### config.mk
export PLATFORM = asap7
export DESIGN_NAME = jtcps1_vram_arb
export DESIGN_NICKNAME = d
export VERILOG_FILES = /design/src/rtl/jtcps1_vram_arb.sv
export SDC_FILE = /design/constraint.sdc
export NUM_CORES = 1
export LEC_CHECK = 0
export CORE_MARGIN = 0.75
export CORE_UTILIZATION = 64
export CORNER = WC
export CTS_BUF_LIST = BUFx4_ASAP7_75t_R BUFx8_ASAP7_75t_R BUFx16f_ASAP7_75t_R
export CTS_CLUSTER_SIZE = 28
export DETAILED_ROUTE_END_ITERATION = 8
export DONT_BUFFER_PORTS = 1
export GPL_ROUTABILITY_DRIVEN = 0
export HOLD_SLACK_MARGIN = 15.0
export PLACE_DENSITY = 0.81
export SYNTH_ARGS = -nofsm -noshare
export SYNTH_HDL_FRONTEND = slang
export SYNTH_SLANG_ARGS = --single-unit
### constraint.sdc
# times in ps, capacitances in fF
create_clock -name clk -period 460 [get_ports clk]
set_input_delay 69 -clock clk [delete_from_list [all_inputs] [get_ports clk]]
set_output_delay 69 -clock clk [all_outputs]
set_load 2 [all_outputs]
### src/rtl/jtcps1_vram_arb.sv
// jtcps1_vram_arb
// ---------------------------------------------------------------------------
// Shares one VRAM/SDRAM read port among three video DMA requesters:
// palette copy (pal), object table copy (obj) and row-scroll fetch (scr).
// The bus is borrowed from the main CPU with busreq/busack, and it is held
// for IDLE_REL idle cycles after the last request so that back-to-back
// requesters can skip a new handshake.
//
// Fixed priority pal > obj > scr applies only when a grant is chosen. Once a
// requester is granted, it keeps the port until its cs falls.
//
// Ports
//   clk, rst                     clock, asynchronous active-high reset
//   {pal,obj,scr}_cs/_addr       requester strobe (held to last word) + addr
//   {pal,obj,scr}_ok             combinational data-valid per requester
//   vram_addr, vram_cs, vram_ok  read port toward VRAM/SDRAM
//   busreq, busack               CPU bus sharing handshake
// ---------------------------------------------------------------------------
module jtcps1_vram_arb #(
  parameter int IDLE_REL = 4
) (
  input  logic        clk,
  input  logic        rst,
  input  logic        pal_cs,
  input  logic        obj_cs,
  input  logic        scr_cs,
  input  logic [17:1] pal_addr,
  input  logic [17:1] obj_addr,
  input  logic [17:1] scr_addr,
  output logic        pal_ok,
  output logic        obj_ok,
  output logic        scr_ok,
  output logic [17:1] vram_addr,
  output logic        vram_cs,
  input  logic        vram_ok,
  output logic        busreq,
  input  logic        busack
);

  typedef enum logic [2:0] {
    S_IDLE,
    S_WAIT_ACK,
    S_GRANT,
    S_SWITCH,
    S_HOLD
  } state_t;

  typedef enum logic [1:0] {
    G_NONE,
    G_PAL,
    G_OBJ,
    G_SCR
  } gnt_t;

  // Counter holds values 0..IDLE_REL-1; sized for IDLE_REL itself to keep
  // saturation headroom.
  localparam int CW = (IDLE_REL < 2) ? 1 : $clog2(IDLE_REL + 1);
  localparam logic [CW-1:0] REL_LAST = CW'(IDLE_REL - 1);
  localparam logic [CW-1:0] CNT_MAX  = '1;

  state_t         state_q, state_d;
  gnt_t           grant_q, grant_d;
  logic           busreq_q, busreq_d;
  logic           vcs_q, vcs_d;
  logic [17:1]    vaddr_q, vaddr_d;
  logic [CW-1:0]  cnt_q, cnt_d;

  logic           any_cs;
  logic           gnt_cs;
  logic [17:1]    gnt_addr;
  gnt_t           pick_gnt;
  logic [17:1]    pick_addr;

  assign any_cs = pal_cs | obj_cs | scr_cs;

  // Strobe/address of the currently latched grant.
  always_comb begin
    gnt_cs   = 1'b0;
    gnt_addr = '0;
    case (grant_q)
      G_PAL:   begin gnt_cs = pal_cs; gnt_addr = pal_addr; end
      G_OBJ:   begin gnt_cs = obj_cs; gnt_addr = obj_addr; end
      G_SCR:   begin gnt_cs = scr_cs; gnt_addr = scr_addr; end
      default: begin gnt_cs = 1'b0;   gnt_addr = '0;       end
    endcase
  end

  // Fixed-priority pick, used only where a fresh grant is chosen.
  always_comb begin
    pick_gnt  = G_NONE;
    pick_addr = '0;
    if (pal_cs) begin
      pick_gnt  = G_PAL;
      pick_addr = pal_addr;
    end else if (obj_cs) begin
      pick_gnt  = G_OBJ;
      pick_addr = obj_addr;
    end else if (scr_cs) begin
      pick_gnt  = G_SCR;
      pick_addr = scr_addr;
    end
  end

  always_comb begin
    state_d  = state_q;
    grant_d  = grant_q;
    busreq_d = busreq_q;
    vcs_d    = vcs_q;
    vaddr_d  = vaddr_q;
    cnt_d    = cnt_q;

    case (state_q)
      S_IDLE: begin
        vcs_d = 1'b0;
        if (any_cs) begin
          busreq_d = 1'b1;
          state_d  = S_WAIT_ACK;
        end
      end

      S_WAIT_ACK: begin
        vcs_d = 1'b0;
        if (!any_cs) begin
          grant_d = G_NONE;
          cnt_d   = '0;
          state_d = S_HOLD;
        end else if (busack) begin
          // A grant retained across a busack drop resumes first, so a
          // requester interrupted mid-burst is not overtaken.
          if (grant_q != G_NONE && gnt_cs) begin
            vaddr_d = gnt_addr;
          end else begin
            grant_d = pick_gnt;
            vaddr_d = pick_addr;
          end
          vcs_d   = 1'b1;
          state_d = S_GRANT;
        end
      end

      S_GRANT: begin
        if (!busack) begin
          // CPU took the bus back: stop reading, keep the grant.
          vcs_d   = 1'b0;
          state_d = S_WAIT_ACK;
        end else if (gnt_cs) begin
          vcs_d   = 1'b1;
          vaddr_d = gnt_addr;
        end else begin
          vcs_d   = 1'b0;
          grant_d = G_NONE;
          if (any_cs) begin
            state_d = S_SWITCH;
          end else begin
            cnt_d   = '0;
            state_d = S_HOLD;
          end
        end
      end

      // Single dead cycle between two grants; the priority decision is
      // made here so that a cs rising together with the old cs falling is
      // arbitrated fairly.
      S_SWITCH: begin
        vcs_d = 1'b0;
        if (any_cs) begin
          grant_d = pick_gnt;
          vaddr_d = pick_addr;
          vcs_d   = 1'b1;
          state_d = S_GRANT;
        end else begin
          cnt_d   = '0;
          state_d = S_HOLD;
        end
      end

      S_HOLD: begin
        vcs_d = 1'b0;
        if (any_cs) begin
          grant_d = pick_gnt;
          vaddr_d = pick_addr;
          vcs_d   = 1'b1;
          cnt_d   = '0;
          state_d = S_GRANT;
        end else if (cnt_q >= REL_LAST) begin
          busreq_d = 1'b0;
          cnt_d    = '0;
          state_d  = S_IDLE;
        end else if (cnt_q != CNT_MAX) begin
          cnt_d = cnt_q + 1'b1;
        end
      end

      default: begin
        state_d  = S_IDLE;
        grant_d  = G_NONE;
        busreq_d = 1'b0;
        vcs_d    = 1'b0;
        cnt_d    = '0;
      end
    endcase
  end

  always_ff @(posedge clk or posedge rst) begin
    if (rst) begin
      state_q  <= S_IDLE;
      grant_q  <= G_NONE;
      busreq_q <= 1'b0;
      vcs_q    <= 1'b0;
      vaddr_q  <= '0;
      cnt_q    <= '0;
    end else begin
      state_q  <= state_d;
      grant_q  <= grant_d;
      busreq_q <= busreq_d;
      vcs_q    <= vcs_d;
      vaddr_q  <= vaddr_d;
      cnt_q    <= cnt_d;
    end
  end

  assign busreq    = busreq_q;
  assign vram_cs   = vcs_q;
  assign vram_addr = vaddr_q;

  // vram_data is shared; only the strobe is steered. Gating with vram_cs
  // drops any late vram_ok after a grant ends or reset hits.
  assign pal_ok = vram_ok & vcs_q & (grant_q == G_PAL);
  assign obj_ok = vram_ok & vcs_q & (grant_q == G_OBJ);
  assign scr_ok = vram_ok & vcs_q & (grant_q == G_SCR);

endmodule

==> impl_metrics.yaml, run 1 <==
clock_tree:
  cts_root_buffer: "BUFx4"
  tritoncts_num_sinks: 26
  cts_tree: "done"
  htreeDepth: 1
  cts.repair_timing.setup_buffer_count: 0
  clock_buffer_count_from_cts: 3
  clk_transition_reported_paths_ps: 42
  max-clock-path-buffers: 2
  cts-resized-gates: 0
  clk-insertion-delay-late_ps: 78
  cts_hold_repair.buffers: 2
critical_path:
  critical_path_class: "reg2reg"
  rr_endpoint: "vram_addr[9]$_DFFE_PP0P_"
  critical_path.cell_chain: "INVx1, BUFx3, AND2x2, AO22x1, OR2x2, OA211x2, OA22x2"
  cp.arrival_ps: 499
  cp-start-kind: "flop"
  worstRegToRegCells: 7
  worst_path_max_delay_cell: "DFFASRHQNx1"
  startpoint_of_the_worst_setup_timing_path: "grant_q[0]$_DFFE_PP0P_"
  critical_path_peak_fanout: 16
  timing.rr.start: "grant_q[0]$_DFFE_PP0P_"
  setup.worst_path.end: "vram_addr[9]$_DFFE_PP0P_"
  r2r_slack_ps: 18
  setup.worst_path.end_class: "flop"
  endpoint_required_time_on_the_critical_path_ps: 517
  timing.critical_path.slowest_cell_delay_ps: 110
synth:
  synthDistinctLibCells: 28
  yosysTopAreaCell: "DFFASRHQNx1"
  most_frequent_cells_after_synthesis: "AO21x1 (39), INVx1 (32), AND2x2 (29)"
  postSynth.asyncResetShare_pct: 100
  synth.yosys.seq_area_share_pct: 27.0
  synth_top_cells_by_area: "DFFASRHQNx1 (27%), AO221x1 (11%), AO21x1 (9.4%)"
  postSynth.topFlopCell: "DFFASRHQNx1"
  synth_top_area_share_pct: 27.0
  yosysWarningCount: 1
  post_synth.cell_area_avg_um2: 0.124
  syn_area_um2: 36.5
  syn_inst: 295
  yosys.cell_count.top_type: "AO21x1"
  postSynthRegisterBits: 26
layout:
  multi_input_area_um2: 23.0
  num_antenna_cells: 0
  register_area_um2: 9.86
  fillerInstances: 320
  final_layout_size_suffix_gt1_share_pct: 39.3
  num-nets-final: 378
  layout-area-overhead-vs-synth_pct: 6.87
pwr:
  vdd.ir_drop.worst_v: 0.00282
  leakage_nw: 352
  power_density_nw_per_um2: 10200
  overall_power_mw: 0.396
die:
  die_h_um: 9.05
  die-width_um: 9.05
  starting_density_of_the_core_pct: 66.7
  core_area_um2: 54.7
  die-area_um2: 81.9
  num_rows: 27
  floorplan.io_pins: 80
route:
  wl_m2_um: 236
  final_antenna_net_count: 0
  detailedRoute.firstIterationViolations: 128
  detail_route.vias_per_cell: 8.36
  via_count: 3109
  wl_um: 832
  m4_length_um: 151
  dr.pass1.iters: 4
  route.detailed.drc: 0
  detailroute.wirelength.m3_um: 387
  wl_per_cell_um: 2.24
timing:
  maxSlewHeadroom_pct: 43.4
  final.period_utilization_pct: 96.1
  slew_violations: 0
  timing.fmax_mhz: 2260
  timing_worst_slew_pin_value_ps: 181
  finClkSkew_ps: 5.05
  finalSetupViolations: 0
  unrepaired_setup_endpoints_after_global_routing: "no"
  final-hold-violation-count: 0
  timing.setup.tns_ps: 0
  period_needed_ps: 442
  finalHoldWorstSlack_ps: 29.6
grt:
  grt_util_all_layers_pct: 12.8
  grt_pass1_vias: 2929
  wire_length_of_the_first_global_routing_pass_um: 1320
  grt_start_max_net_pins: 27
  leftover_overflow_at_the_end_of_global_routing: 0
placed_design:
  hpwlAfterDp_um: 598
  port_buffer_cells: 0
min_path:
  holdCritPathClass: "in2async"
job:
  drv_cap: 0
outcome:
  status: "completed"
kinds of logic (layout without fill, tap and decap cells):
| family | Yosys count | after routing | share of synthesized area, % |
|---|---|---|---|
| AO/OA/AOI/OAI | 143 | 143 | 46.7 |
| AND/OR/NAND/NOR | 67 | 67 | 16.3 |
| buffers and inverters | 58 | 56 | 9.83 |
| flip-flops | 26 | 26 | 27.0 |
| other | 1 | 26 | 0.120 |
state kept, by name, summed over array words and instances, names as in the netlist:
name	flops
vram_addr	17
state_q	3
cnt_q	2
grant_q	2
busreq	1
vram_cs	1
worst min path at each step:
| stage | to | slack [ps] |
|---|---|---|
| after CTS | vram_addr[5]$_DFFE_PP0P_ | 29 |
| after detailed placement | vram_addr[12]$_DFFE_PP0P_ | 87 |
| after global routing | state_q[0]$_DFFE_PP0P_ | 28 |
| final | vram_addr[5]$_DFFE_PP0P_ | 30 |
| after floorplan | vram_addr[12]$_DFFE_PP0P_ | 80 |
| after global placement | vram_addr[12]$_DFFE_PP0P_ | 86 |
metrics by stage:
stage,cells,cell area (um^2),util [%],worst slack [ps]
final,372,39.0,71.2,17.9
after global routing,372,39.0,71.2,2.74
after CTS,372,39.0,71.2,21.1
after detailed placement,367,38.5,70.4,22.6
after global placement,367,38.5,70.4,28.2
after floorplan,320,37.6,-,17.1
metal layers:
layer,vias to the layer above,GRT usage [%],part of all wire (%)
M2,1593,27.7,28
M3,330,27.1,47
M7,-,0,0
M1,1126,-,-
M6,0,0,0
M4,60,3.78,18
M5,0,3.80,6.7
where the power goes:
group	leakage, nW	internal, mW	switching [mW]
registers	64.1	0.0880	0.0101
clock network	4.95	0.00932	0.0155
logic	283	0.138	0.135
total	352	0.235	0.160
cells in the final DEF (no fill, tap or decap), types with 2 or more instances in the layout:
| master | netlist | routed |
|---|---|---|
| AO21x1 | 39 | 39 |
| INVx1 | 32 | 31 |
| AND2x2 | 29 | 29 |
| AO221x1 | 27 | 27 |
| DFFASRHQNx1 | 26 | 26 |
| TIEHIx1 | 1 | 26 |
| OA211x2 | 21 | 21 |
| OA21x2 | 18 | 18 |
| OA22x2 | 17 | 17 |
| AO22x1 | 16 | 16 |
| BUFx2 | 20 | 15 |
| OR2x2 | 13 | 13 |
| NAND2x1 | 7 | 7 |
| AND3x1 | 6 | 6 |
| OR3x1 | 4 | 4 |
| AND4x1 | 4 | 4 |
| BUFx4 | 0 | 3 |
| INVx3 | 2 | 2 |
| OR4x1 | 2 | 2 |
| BUFx6f | 1 | 2 |
| BUFx3 | 2 | 2 |
worst max-delay path: cells and delay by family, from the launching register on:
kind	cells	cell delay [ps]
compound gates	3	125
flops	1	110
simple gates	2	95
buf+inv	2	88
layout make-up:
| class | instances | share of cell area (%) |
|---|---|---|
| clock buffer | 3 | 0.785 |
| inverter | 34 | 4.00 |
| multi-input combinational | 210 | 59.0 |
| sequential | 26 | 25.3 |
| tap | 54 | 4.04 |
| tie | 26 | 2.92 |
| timing repair buffer | 19 | 4.00 |
Note: power is estimated with default switching activity, not from simulation.
==> run 2, diff against run 1 <==
- clock period: 460 -> 430 ps (I/O delays scaled with it)
==> run 2 against run 1 <==
  * Clock skew down 1.2 ps
  * First-iteration DRC count grew 7.0%
  * Fmax grew 4.1%
  * Clock power increased by 4%
  * Cell area increased by 2.8%
  * Total power grew 11%
  * Final cell count increased by 3.2%
  * Critical path type unchanged
  * Largest cell class unchanged
  * Highest routed layer unchanged
==> impl_metrics.yaml, run 2 (synthesis gave the netlist of run 1 again) <==
layout:
  largest_register_ffs: 17
  mostFrequentLayoutCell: "AO21x1"
  layout-area-overhead-vs-synth_pct: 9.91
  num-nets-final: 390
  num_antenna_cells: 0
  final_layout_size_suffix_gt1_share_pct: 42.1
  fin_cells: 384
  leading_cell_types_in_the_layout_fill_and_taps_excluded: "AO21x1 (39), INVx1 (30), AND2x2 (28)"
clock_tree:
  clk_transition_reported_paths_ps: 39
  htreeDepth: 1
  clock_buffer_count_from_cts: 3
  cts_tree: "done"
  tritoncts_num_sinks: 26
  max-clock-path-buffers: 2
  clk-insertion-delay-late_ps: 77
  cts_root_buffer: "BUFx4"
timing:
  slew_violations: 0
  timing.fmax_mhz: 2360
  final-hold-violation-count: 0
  period_needed_ps: 425
  finalSetupViolations: 0
  finalHoldWorstSlack_ps: 23.3
  final.period_utilization_pct: 98.7
  maxSlewHeadroom_pct: 45.1
  timing_worst_slew_pin_value_ps: 176
  fin_ws_ps: 5.39
  finClkSkew_ps: 3.89
route:
  wl_um: 838
  dr.pass1.iters: 4
  detailedRoute.firstIterationViolations: 137
  wl_per_cell_um: 2.18
  detail_route.vias_per_cell: 8.21
  via_count: 3151
  final_antenna_net_count: 0
  m4_length_um: 129
  route.detailed.drc: 0
  detailroute.wirelength.m3_um: 394
  wl_m2_um: 251
critical_path:
  setup.worst_path.end_class: "flop"
  critical_path_class: "reg2reg"
  timing.rr.start: "grant_q[0]$_DFFE_PP0P_"
  startpoint_of_the_worst_setup_timing_path: "grant_q[0]$_DFFE_PP0P_"
  cp.arrival_ps: 502
  critical_path_peak_fanout: 6
  endpoint_required_time_on_the_critical_path_ps: 508
  cp-start-kind: "flop"
placed_design:
  port_buffer_cells: 0
  dp_slack_ps: -3.00
  place_inst: 377
  hpwlAfterDp_um: 611
die:
  floorplan.io_pins: 80
  starting_density_of_the_core_pct: 66.7
  num_rows: 27
  die_h_um: 9.05
  core_area_um2: 54.7
  die-width_um: 9.05
  die-area_um2: 81.9
pwr:
  leakage_nw: 374
  vdd.ir_drop.worst_v: 0.00303
  overall_power_mw: 0.439
  power_density_nw_per_um2: 11000
grt:
  leftover_overflow_at_the_end_of_global_routing: 0
  grt_pass1_vias: 2960
  grt_start_max_net_pins: 27
  wire_length_of_the_first_global_routing_pass_um: 1300
  grt_util_all_layers_pct: 12.7
outcome:
  status: "completed"
job:
  drv_cap: 0
min_path:
  holdCritPathClass: "in2async"
run 2: changes by cell type in the layout (fill, tap and decap cells not counted), sizes merged:
cell / previous run / this run
BUF: 22 / 34
run 2: power by group:
group / internal, mW / switching, mW / total [mW]
Combinational: 0.160 / 0.148 / 0.308
Sequential: 0.0942 / 0.0111 / 0.105
Clock: 0.00996 / 0.0159 / 0.0258
run 2: layer usage:
metal / global-route usage [%] / vias up / share of wire [%]
M4: 3.57 / 62 / 15
M6: 0 / 0 / 0
M2: 26.8 / 1638 / 30
M7: 0 / - / 0
M1: - / 1150 / -
M3: 27.2 / 301 / 47
M5: 4.07 / 0 / 7.5
run 2: worst paths after layout:
path / depth (start not counted) / slack, ps / to
setup / recovery: 8 / 5 / vram_addr[1]$_DFFE_PP0P_
hold / removal: 2 / 23 / vram_addr[3]$_DFFE_PP0P_
setup reg to reg: 8 / 5 / vram_addr[1]$_DFFE_PP0P_
hold reg to reg: 1 / 85 / vram_addr[12]$_DFFE_PP0P_
max in group asynchronous: 2 / 364 / vram_addr[8]$_DFFE_PP0P_
min in group clk: 3 / 31 / state_q[0]$_DFFE_PP0P_
run 2: area by class of cell:
class                   count  area, um^2
multi-input cells         210        23.1
repair buffers             31        2.54
well taps                  54        1.57
flip-flops and latches     26        9.86
tie cells                  26        1.14
inverters                  34        1.57
clock buffers               3       0.306
fillers                   298        14.6
run 2: through the flow:
step           setup TNS [ps]  utilization, %  area [um^2]
2_1_floorplan               0               -         37.7
3_3_place_gp                0            71.8         39.3
3_5_place_dp            -16.1            71.8         39.3
4_1_cts                     0            72.9         39.9
5_1_grt                 -4.89            73.3         40.1
6_report                    0            73.3         40.1
run 2: timing repair:
| action | CTS | global route |
|---|---|---|
| setup buffers | 2 | 1 |
| pin swaps | 0 | 2 |
| hold endpoints to repair | 27 | 0 |
| hold buffers | 2 | 0 |
| resized for setup | 1 | 9 |
| endpoints found under the setup margin | 9 | 14 |
run 2: worst max-delay path: stages, from the launching register on:
cell	delay, ps
DFFASRHQNx1	112
INVx2	28
BUFx2	36
BUFx2	39
AO21x1	35
AO22x1	44
OR2x2	37
OA211x2	52
OA22x2	40
==> run 3, diff against run 2 <==
- CORE_ASPECT_RATIO: not set -> 1.25
==> run 3 against run 2 <==
  * Critical endpoint is now vram_addr[15]$_DFFE_PP0P_
  * Critical path type unchanged
  * Routed wire length is 7.3% higher
  * Largest cell class unchanged
  * Sequential power hardly changed
  * Final cell count is 2.1% higher
  * Count of clock-buffer cells in the layout stayed put
==> impl_metrics.yaml, run 3 (synthesis gave the netlist of run 1 again) <==
outcome:
  status: "completed"
critical_path:
  critical_path.cell_chain: "AND2x2, AO211x2, NAND2x2, OA211x2, BUFx6f, AO221x1, OA22x2"
  cp.arrival_ps: 474
  setup.worst_path.end_class: "flop"
  path_buf_inv: 1
  worst_path_dominant_cell_family: "compound AO/OA/AOI/OAI gates"
  critical_path_peak_fanout: 13
  timing.critical_path.slowest_cell_delay_ps: 119
  cp-start-kind: "flop"
  worst_path_max_delay_cell: "DFFASRHQNx1"
  critical_path_class: "reg2reg"
  endpoint_required_time_on_the_critical_path_ps: 482
  startpoint_of_the_worst_setup_timing_path: "grant_q[0]$_DFFE_PP0P_"
  timing.rr.start: "grant_q[0]$_DFFE_PP0P_"
layout:
  register_area_um2: 9.86
  final_design_area_no_fill_um2: 40.6
  fillerInstances: 330
  leading_cell_types_in_the_layout_fill_and_taps_excluded: "AO21x1 (37), INVx1 (31), AND2x2 (28)"
  num-nets-final: 390
  mostFrequentLayoutCell: "AO21x1"
  final_layout_size_suffix_gt1_share_pct: 42.4
  finish.utilization_pct: 72.4
  layout-area-overhead-vs-synth_pct: 11.2
  num_antenna_cells: 0
  multi_input_area_um2: 23.1
  fin_cells: 392
  largest_register_ffs: 17
pwr:
  power_frac_seq_pct: 24.0
  power.combinational.fraction_pct: 70.0
  power_density_nw_per_um2: 11000
  share_clk_of_total_power_pct: 6.0
  leakage_nw: 376
  power.switching_fraction_pct: 40.8
  overall_power_mw: 0.444
  power.internal_mw: 0.263
  vdd.ir_drop.worst_v: 0.00298
  sw_pwr_mw: 0.181
placed_design:
  hpwlAfterDp_um: 660
  detailed_place.area_um2: 39.6
  place_inst: 386
  dp_slack_ps: -23.5
  port_buffer_cells: 0
die:
  starting_density_of_the_core_pct: 65.1
  die-width_um: 8.25
  core_area_um2: 56.0
  num_rows: 31
  die-area_um2: 82.0
  floorplan.io_pins: 80
  die_h_um: 9.94
timing:
  final.period_utilization_pct: 98.1
  period_needed_ps: 422
  timing.setup.tns_ps: 0
  unrepaired_setup_endpoints_after_global_routing: "no"
  finClkSkew_ps: 4.12
  slew_violations: 0
  fin_ws_ps: 8.38
  timing_worst_slew_pin_value_ps: 178
  final-hold-violation-count: 0
  finalSetupViolations: 0
  timing.fmax_mhz: 2370
  finalHoldWorstSlack_ps: 21.7
  maxSlewHeadroom_pct: 44.3
route:
  wl_um: 899
  final_antenna_net_count: 0
  wl_per_cell_um: 2.29
  route.detailed.drc: 0
  detail_route.vias_per_cell: 8.39
  detailedRoute.firstIterationViolations: 128
  via_count: 3290
  dr.pass1.iters: 4
grt:
  grt_pass1_vias: 3147
  grt_util_all_layers_pct: 13.4
  leftover_overflow_at_the_end_of_global_routing: 0
  grt_start_max_net_pins: 22
  wire_length_of_the_first_global_routing_pass_um: 1410
min_path:
  holdCritPathClass: "in2async"
clock_tree:
  tritoncts_num_sinks: 26
  clk_transition_reported_paths_ps: 41
  clk-insertion-delay-late_ps: 78
  htreeDepth: 1
  cts_tree: "done"
  cts_root_buffer: "BUFx4"
  max-clock-path-buffers: 2
  clock_buffer_count_from_cts: 3
job:
  drv_cap: 0
run 3: power groups by stage:
stage	registers, mW	clock network (mW)	logic (mW)
after floorplan	0.108	0	0.267
after global placement	0.107	0	0.297
after detailed placement	0.108	0	0.301
after CTS	0.106	0.0266	0.304
after global routing	0.108	0.0281	0.325
final	0.107	0.0266	0.311
run 3: worst register-to-register path: stages (launching register included):
cell         delay [ps]
DFFASRHQNx1         119
AND2x2               47
AO211x2              43
NAND2x2              27
OA211x2              47
BUFx6f               39
AO221x1              40
OA22x2               34
run 3: path summary, 6_finish.rpt:
kind	slack [ps]	cells after the start	endpoint
worst min register to register	90	1	vram_addr[12]$_DFFE_PP0P_
min in group clk	28	3	state_q[0]$_DFFE_PP0P_
worst max-delay path	8	7	vram_addr[15]$_DFFE_PP0P_
worst min-delay path	22	2	vram_addr[16]$_DFFE_PP0P_
worst max register to register	8	7	vram_addr[15]$_DFFE_PP0P_
max in group asynchronous	280	3	vram_addr[8]$_DFFE_PP0P_
run 3: cell type report:
class	count	area share [%]
multi-input cells	210	57.0
clock buffers	3	0.755
flip-flops and latches	26	24.3
tie cells	26	2.80
well taps	62	4.46
inverters	34	4.46
repair buffers	31	6.22
run 3: per-layer routing:
metal | GRT usage [%] | up-vias | wire [um]
M7 | 0 | - | 0
M6 | 0 | 0 | 0
M5 | 3.85 | 0 | 45
M4 | 4.19 | 61 | 159
M3 | 29.3 | 387 | 447
M2 | 27.7 | 1692 | 247
M1 | - | 1150 | -
run 3: timing repair:
item,in CTS,in global routing
resized for setup,3,9
endpoints found under the setup margin,16,18
pin swaps,0,1
hold endpoints to repair,13,0
setup buffers,0,1
cloned,0,0
hold buffers,2,0
